### src/rtl/pc_seq_pkg.sv
// Shared types and constants for the fetch-stage PC sequencer.
package pc_seq_pkg;

    typedef enum logic [1:0] {
        BOOT,
        FETCH,
        KILL,
        HOLD
    } fetch_state_t;

    localparam logic [31:0] DEFAULT_RESET_PC = 32'h0000_0000;

    // Low address bits that must be zero for a word-aligned instruction fetch.
    localparam logic [1:0] ALIGN_MASK = 2'b11;

    function automatic logic is_misaligned(input logic [1:0] i_lsbs);
        return |(i_lsbs & ALIGN_MASK);
    endfunction

endpackage

### src/rtl/pc_fetch_sequencer_if.sv
// Fetch-stage bundle: hazard/redirect controls, instruction memory handshake, IF/ID output.
interface pc_fetch_sequencer_if #(
    parameter int unsigned DATA_WIDTH = 32
) ();

    logic                  stall;
    logic                  redirect_valid;
    logic [DATA_WIDTH-1:0] redirect_target;
    logic                  imem_req;
    logic [DATA_WIDTH-1:0] imem_addr;
    logic                  imem_ready;
    logic [DATA_WIDTH-1:0] imem_rdata;
    logic                  if_valid;
    logic [DATA_WIDTH-1:0] if_pc;
    logic [DATA_WIDTH-1:0] if_instr;
    logic                  flush;
    logic                  misalign;

    modport master (
        input  stall,
        input  redirect_valid,
        input  redirect_target,
        input  imem_ready,
        input  imem_rdata,
        output imem_req,
        output imem_addr,
        output if_valid,
        output if_pc,
        output if_instr,
        output flush,
        output misalign
    );

    modport slave (
        output stall,
        output redirect_valid,
        output redirect_target,
        output imem_ready,
        output imem_rdata,
        input  imem_req,
        input  imem_addr,
        input  if_valid,
        input  if_pc,
        input  if_instr,
        input  flush,
        input  misalign
    );

endinterface

### src/rtl/pc_hold_buffer.sv
// One-entry {pc, instr} buffer catching a fetch that completes while the pipeline is stalled.
module pc_hold_buffer #(
    parameter int unsigned DATA_WIDTH = 32
) (
    input  logic                  i_clk,
    input  logic                  i_rst,
    input  logic                  i_load,
    input  logic                  i_clear,
    input  logic [DATA_WIDTH-1:0] i_pc,
    input  logic [DATA_WIDTH-1:0] i_instr,
    output logic                  o_valid,
    output logic [DATA_WIDTH-1:0] o_pc,
    output logic [DATA_WIDTH-1:0] o_instr
);

    logic                  r_valid;
    logic [DATA_WIDTH-1:0] r_pc;
    logic [DATA_WIDTH-1:0] r_instr;

    always_ff @(posedge i_clk) begin
        if (i_rst) begin
            r_valid <= 1'b0;
            r_pc    <= '0;
            r_instr <= '0;
        end else if (i_clear) begin
            r_valid <= 1'b0;
        end else if (i_load) begin
            r_valid <= 1'b1;
            r_pc    <= i_pc;
            r_instr <= i_instr;
        end
    end

    assign o_valid = r_valid;
    assign o_pc    = r_pc;
    assign o_instr = r_instr;

endmodule

### src/rtl/pc_fetch_sequencer.sv
// Fetch-stage PC sequencer: owns the PC, drives the imem req/ready handshake,
// applies redirects and stalls, and presents instruction/PC pairs to IF/ID.
module pc_fetch_sequencer
    import pc_seq_pkg::*;
#(
    parameter int unsigned          DATA_WIDTH = 32,
    parameter logic [DATA_WIDTH-1:0] RESET_PC  = DATA_WIDTH'(DEFAULT_RESET_PC),
    parameter int unsigned          OFFSET     = 4
) (
    input  logic                 i_clk,
    input  logic                 i_rst,
    pc_fetch_sequencer_if.master io_bus
);

    fetch_state_t          r_state;
    fetch_state_t          w_state_next;
    logic [DATA_WIDTH-1:0] r_pc;
    logic [DATA_WIDTH-1:0] w_pc_next;
    logic [DATA_WIDTH-1:0] r_pending_pc;
    logic [DATA_WIDTH-1:0] w_pending_next;

    logic [DATA_WIDTH-1:0] w_target;
    logic [DATA_WIDTH-1:0] w_pc_inc;
    logic                  w_buf_load;
    logic                  w_buf_clear;
    logic                  w_buf_valid;
    logic [DATA_WIDTH-1:0] w_buf_pc;
    logic [DATA_WIDTH-1:0] w_buf_instr;

    logic                  w_imem_req;
    logic                  w_if_valid;
    logic [DATA_WIDTH-1:0] w_if_pc;
    logic [DATA_WIDTH-1:0] w_if_instr;

    assign w_target = {io_bus.redirect_target[DATA_WIDTH-1:2],
                       io_bus.redirect_target[1:0] & ~ALIGN_MASK};
    assign w_pc_inc = r_pc + DATA_WIDTH'(OFFSET);

    pc_hold_buffer #(
        .DATA_WIDTH(DATA_WIDTH)
    ) u_hold_buffer (
        .i_clk   (i_clk),
        .i_rst   (i_rst),
        .i_load  (w_buf_load),
        .i_clear (w_buf_clear),
        .i_pc    (r_pc),
        .i_instr (io_bus.imem_rdata),
        .o_valid (w_buf_valid),
        .o_pc    (w_buf_pc),
        .o_instr (w_buf_instr)
    );

    always_ff @(posedge i_clk) begin
        if (i_rst) begin
            r_state      <= BOOT;
            r_pc         <= RESET_PC;
            r_pending_pc <= '0;
        end else begin
            r_state      <= w_state_next;
            r_pc         <= w_pc_next;
            r_pending_pc <= w_pending_next;
        end
    end

    always_comb begin
        w_state_next   = r_state;
        w_pc_next      = r_pc;
        w_pending_next = r_pending_pc;
        w_buf_load     = 1'b0;
        w_buf_clear    = 1'b0;
        w_imem_req     = 1'b0;
        w_if_valid     = 1'b0;
        w_if_pc        = '0;
        w_if_instr     = '0;

        case (r_state)
            BOOT: begin
                w_state_next = FETCH;
                if (io_bus.redirect_valid) begin
                    w_pc_next = w_target;
                end
            end

            FETCH: begin
                w_imem_req = 1'b1;
                if (io_bus.redirect_valid) begin
                    if (io_bus.imem_ready) begin
                        w_pc_next = w_target;
                    end else begin
                        // Request already on the bus: it must complete before we can retarget.
                        w_pending_next = w_target;
                        w_state_next   = KILL;
                    end
                end else if (io_bus.imem_ready) begin
                    w_pc_next = w_pc_inc;
                    if (io_bus.stall) begin
                        w_buf_load   = 1'b1;
                        w_state_next = HOLD;
                    end else begin
                        w_if_valid = 1'b1;
                        w_if_pc    = r_pc;
                        w_if_instr = io_bus.imem_rdata;
                    end
                end
            end

            KILL: begin
                w_imem_req = 1'b1;
                if (io_bus.imem_ready) begin
                    w_pc_next    = io_bus.redirect_valid ? w_target : r_pending_pc;
                    w_state_next = FETCH;
                end else if (io_bus.redirect_valid) begin
                    w_pending_next = w_target;
                end
            end

            HOLD: begin
                if (io_bus.redirect_valid) begin
                    w_buf_clear  = 1'b1;
                    w_pc_next    = w_target;
                    w_state_next = FETCH;
                end else if (!io_bus.stall) begin
                    w_if_valid   = w_buf_valid;
                    w_if_pc      = w_buf_pc;
                    w_if_instr   = w_buf_instr;
                    w_buf_clear  = 1'b1;
                    w_state_next = FETCH;
                end
            end

            default: begin
                w_state_next = BOOT;
            end
        endcase
    end

    assign io_bus.imem_req  = w_imem_req;
    assign io_bus.imem_addr = r_pc;
    assign io_bus.if_valid  = w_if_valid;
    assign io_bus.if_pc     = w_if_pc;
    assign io_bus.if_instr  = w_if_instr;
    assign io_bus.flush     = io_bus.redirect_valid;
    assign io_bus.misalign  = io_bus.redirect_valid && is_misaligned(io_bus.redirect_target[1:0]);

endmodule
### src/flat_wrapper.sv
// flat-port wrapper written by rule: the top's interface ports become plain ports
module pc_fetch_sequencer_flat import pc_seq_pkg::*;
#(
    parameter int unsigned          DATA_WIDTH = 32,
    parameter logic [DATA_WIDTH-1:0] RESET_PC  = DATA_WIDTH'(DEFAULT_RESET_PC),
    parameter int unsigned          OFFSET     = 4
)
  (i_clk, i_rst, io_bus_stall, io_bus_redirect_valid, io_bus_redirect_target, io_bus_imem_ready, io_bus_imem_rdata, io_bus_imem_req, io_bus_imem_addr, io_bus_if_valid, io_bus_if_pc, io_bus_if_instr, io_bus_flush, io_bus_misalign);
  pc_fetch_sequencer_if #(.DATA_WIDTH(DATA_WIDTH)) io_bus_i ();
  input  logic i_clk;
  input  logic i_rst;
  input wire logic [$bits(io_bus_i.stall)-1:0] io_bus_stall;
  input wire logic [$bits(io_bus_i.redirect_valid)-1:0] io_bus_redirect_valid;
  input wire logic [$bits(io_bus_i.redirect_target)-1:0] io_bus_redirect_target;
  input wire logic [$bits(io_bus_i.imem_ready)-1:0] io_bus_imem_ready;
  input wire logic [$bits(io_bus_i.imem_rdata)-1:0] io_bus_imem_rdata;
  output wire logic [$bits(io_bus_i.imem_req)-1:0] io_bus_imem_req;
  output wire logic [$bits(io_bus_i.imem_addr)-1:0] io_bus_imem_addr;
  output wire logic [$bits(io_bus_i.if_valid)-1:0] io_bus_if_valid;
  output wire logic [$bits(io_bus_i.if_pc)-1:0] io_bus_if_pc;
  output wire logic [$bits(io_bus_i.if_instr)-1:0] io_bus_if_instr;
  output wire logic [$bits(io_bus_i.flush)-1:0] io_bus_flush;
  output wire logic [$bits(io_bus_i.misalign)-1:0] io_bus_misalign;
  assign io_bus_i.stall = io_bus_stall;
  assign io_bus_i.redirect_valid = io_bus_redirect_valid;
  assign io_bus_i.redirect_target = io_bus_redirect_target;
  assign io_bus_i.imem_ready = io_bus_imem_ready;
  assign io_bus_i.imem_rdata = io_bus_imem_rdata;
  assign io_bus_imem_req = io_bus_i.imem_req;
  assign io_bus_imem_addr = io_bus_i.imem_addr;
  assign io_bus_if_valid = io_bus_i.if_valid;
  assign io_bus_if_pc = io_bus_i.if_pc;
  assign io_bus_if_instr = io_bus_i.if_instr;
  assign io_bus_flush = io_bus_i.flush;
  assign io_bus_misalign = io_bus_i.misalign;
  pc_fetch_sequencer #(.DATA_WIDTH(DATA_WIDTH), .RESET_PC(RESET_PC), .OFFSET(OFFSET)) u_core (.i_clk(i_clk), .i_rst(i_rst), .io_bus(io_bus_i));
endmodule
### config.mk
export PLATFORM = asap7
export DESIGN_NAME = pc_fetch_sequencer_flat
export DESIGN_NICKNAME = d
export VERILOG_FILES = /design/src/rtl/pc_seq_pkg.sv /design/src/rtl/pc_fetch_sequencer_if.sv /design/src/rtl/pc_hold_buffer.sv /design/src/rtl/pc_fetch_sequencer.sv /design/src/flat_wrapper.sv
export SDC_FILE = /design/constraint.sdc
export NUM_CORES = 1
export LEC_CHECK = 0
export BUFFER_PORTS_ARGS = -buffer_cell BUFx2_ASAP7_75t_R
export CORE_UTILIZATION = 48
export CORNER = WC
export DETAILED_ROUTE_END_ITERATION = 8
export GPL_TIMING_DRIVEN = 0
export PLACE_DENSITY = 0.72
export SLEW_MARGIN = 20
export SYNTH_ARGS = -nofsm -noshare
export SYNTH_HDL_FRONTEND = slang
export SYNTH_SLANG_ARGS = --single-unit
### constraint.sdc
# times in ps, capacitances in fF
create_clock -name i_clk -period 680 [get_ports i_clk]
set_input_delay 102 -clock i_clk [delete_from_list [all_inputs] [get_ports i_clk]]
set_output_delay 102 -clock i_clk [all_outputs]
set_load 3 [all_outputs]
==> results.sh <==
export IMPL_reg2reg_to="u_core.io_bus.imem_addr[27]"
export IMPL_cp_arrival_ps=560
export IMPL_synth_xor_area_share_pct=0.2741
export IMPL_ys_seq_area_share_pct=32.64
export IMPL_rsz0062_at_grt="false"
export IMPL_hp_class="in -> reg"
export IMPL_worstPathRequired_ps=578
export IMPL_insertion_delay_ps=126
export IMPL_yosys_area_share_adder_pct=0
export IMPL_n_fill_cell=1334
export IMPL_worst_clock_skew_ps=8.067
export IMPL_wire_per_inst_um=2.340
export IMPL_final_antenna_net_count=0
export IMPL_avgSynthCellArea_um2=0.1192
export IMPL_period_share_pct=97.34
export IMPL_period_needed_ps=661.9
export IMPL_die_area_um2=310.3
export IMPL_netlist_top_cells_count="175 x BUFx2, 131 x DFFHQNx1, 125 x INVx1, 104 x OA211x2, 79 x NAND2x1"
export IMPL_track_usage_pct=11.77
export IMPL_gp_congestion=0.5785
export IMPL_layout_area_overhead_vs_synth_pct=18.79
export IMPL_numCtsBuffers=17
export IMPL_drc=0
export IMPL_cts_tree="built"
export IMPL_crit_fanout=10
export IMPL_core_area_um2=239.3
export IMPL_cts_htree_levels=4
export IMPL_use_m2_pct=28.03
export IMPL_cp_start_kind="flop"
export IMPL_peakVddDrop_mv=1.890
export IMPL_finalSetupViolations=0
export IMPL_critPathKind="reg -> out"
export IMPL_seqCellArea_um2=38.20
export IMPL_cp_startpoint="u_core.r_state[1]"
export IMPL_synth_most_common_cell="BUFx2"
export IMPL_post_drt_via_cell_ratio=7.507
export IMPL_fmax_ghz=1.511
export IMPL_initial_utilization_pct=48.90
export IMPL_setup_tns_final_ps=0
export IMPL_synthFlopType="DFFHQNx1"
export IMPL_synth_comb_area_leader="compound AO/OA/AOI/OAI gates"
export IMPL_die_w_um=17.61
export IMPL_synth_top_area_share_pct=32.64
export IMPL_io_buffers=168
export IMPL_maxSlewViolCount=0
export IMPL_pin_count=169
export IMPL_worst_r2r_cell_count=7
export IMPL_grt_first_pass_wirelength_um=4591
export IMPL_rows=57
export IMPL_cpMaxStageDelayCell="DFFHQNx1"
export IMPL_yosys_warnings=1
export IMPL_wl_um=3033
export IMPL_grt_overflow_total=0
export IMPL_synthCells=982
export IMPL_total_power_mw=0.5261
export IMPL_slowest_delay_ps=90
export IMPL_m4_usage_pct=4.538
export IMPL_synth_nets=1051
export IMPL_grt_pass1_vias=8647
export IMPL_crit_top_cell="BUFx2"
export IMPL_end_kind="primary output"
export IMPL_p_leak_nw=1898
export IMPL_grt_max_degree=17
export IMPL_tightest_slew_ps=148.4
export IMPL_ys_ff_latch=131
export IMPL_cts_buffer_depth=2
export IMPL_drive_above_1_share_pct=48.90
export IMPL_rrSetupSlack_ps=158
export IMPL_critPathCapture="io_bus_if_pc[31]"
export IMPL_rr_startpoint="u_core.io_bus.imem_addr[2]"
export IMPL_drt_pass1_iter_count=4
export IMPL_final_hold_violation_count=0
export IMPL_yosys_area_share_simple_pct=19.32
export IMPL_ys_types=38
export IMPL_vias=9729
export IMPL_synth_cell_area_um2=117.0
export IMPL_busiest_layer="M2"
export IMPL_async_flop_share_pct=0
export IMPL_outcome="completed"
export IMPL_synth_compound_area_share_pct=31.37
export IMPL_relSlewSlack_pct=53.63
export IMPL_synth_area_leader_cell="DFFHQNx1"
export IMPL_cts_root_buf="BUFx4"
export IMPL_hold_buffers=0
export IMPL_cts_clk_slew_worst_paths_ps=22
export IMPL_power_density_mw_per_mm2=3784
export IMPL_die_y_um=17.61
export IMPL_drt_initial_drc_count=184
export IMPL_grtUsagem3_pct=22.78
export IMPL_maxCapViolCount=0
export IMPL_antennaDiodeCount=0
export IMPL_fin_nets=1238
export IMPL_crit_chain="BUFx2, BUFx2, BUFx2, OR4x1, BUFx2, OAI22x1, BUFx2"
export IMPL_netlist_top_cells_area="DFFHQNx1 33%, BUFx2 11%, OA211x2 10%"
export IMPL_multi_input_area_um2=59.71
export IMPL_hpwl_um=2310
export IMPL_clock_sinks=131
==> final cells by class <==
type | count | share of cell area (%)
multi-input cells | 541 | 42.95
flip-flops and latches | 131 | 27.48
plain buffers | 183 | 9.848
repair buffers | 169 | 8.862
clock buffers | 26 | 4.090
inverters | 126 | 3.996
well taps | 114 | 2.391
clock inverters | 6 | 0.3880
==> cell families after synthesis <==
family	count (synthesis)
AO/OA/AOI/OAI	293
XOR/XNOR	2
buffers and inverters	310
flip-flops	131
AND/OR/NAND/NOR	246
==> stage by stage <==
stage	area (um2)	setup WS [ps]	hold WS, ps	instances	util (%)
final	139.0	18.12	27.72	1296	58.08
after global routing	139.0	2.510	26.75	1296	58.08
after CTS	139.0	2.169	27.88	1297	58.07
after detailed placement	132.6	8.022	78.68	1264	55.40
after global placement	132.6	9.323	78.76	1264	55.40
after floorplan	117.0	153.5	75.89	982	-
==> cell usage in the layout (no fill, tap or decap), types with 14 or more instances in the layout <==
master,count
NOR2x1,15
BUFx2,337
OR4x1,25
INVx1,123
NAND2x1,79
OR2x2,41
AO21x1,29
BUFx3,14
OR3x1,41
AO22x1,60
OA21x2,16
BUFx10,20
OA211x2,104
DFFHQNx1,131
==> registers in the layout (all words and copies together) (netlist names) <==
register,flops
u_core.io_bus.imem_addr,32
u_core.r_pending_pc,32
u_core.r_state,2
u_core.u_hold_buffer.o_instr,32
u_core.u_hold_buffer.o_pc,32
u_core.u_hold_buffer.o_valid,1
==> worst min path at each step <==
stage | endpoint | slack, ps | from | cells after the start
final | u_core.io_bus.imem_addr[11] | 28 | io_bus_redirect_target[11] | 3
after global routing | u_core.io_bus.imem_addr[11] | 27 | io_bus_redirect_target[11] | 3
after CTS | u_core.io_bus.imem_addr[11] | 28 | io_bus_redirect_target[11] | 3
after detailed placement | u_core.r_pending_pc[1] | 79 | u_core.r_pending_pc[1] | 1
after global placement | u_core.r_pending_pc[0] | 79 | u_core.r_pending_pc[0] | 1
after floorplan | u_core.r_pending_pc[0] | 76 | u_core.r_pending_pc[0] | 1
==> worst max-delay path: cells and delay by family, from the launching register on <==
| kind | cells | cell delay (ps) |
|---|---|---|
| AO/OA/AOI/OAI | 1 | 28 |
| buffers and inverters | 5 | 257 |
| AND/OR/NAND/NOR | 1 | 58 |
| flip-flops | 1 | 90 |
==> where the power goes <==
| part | switching, mW | internal [mW] | leakage, nW |
|---|---|---|---|
| logic | 0.0523 | 0.0473 | 1420 |
| clock network | 0.0770 | 0.142 | 128 |
| registers | 0.0103 | 0.196 | 345 |
| total | 0.140 | 0.385 | 1900 |
==> layer usage <==
| metal | vias up | wire length, um |
|---|---|---|
| M6 | 0 | 0 |
| M1 | 3725 | - |
| M5 | 0 | 70 |
| M7 | - | 0 |
| M3 | 645 | 1406 |
| M4 | 97 | 384 |
| M2 | 5262 | 1171 |
==> what timing repair did <==
item,in CTS,in global routing
resized for setup,6,7
endpoints found under the setup margin,27,26
setup buffers,1,0
endpoints found under the hold margin,0,0
(Power assumes the default switching activity.)
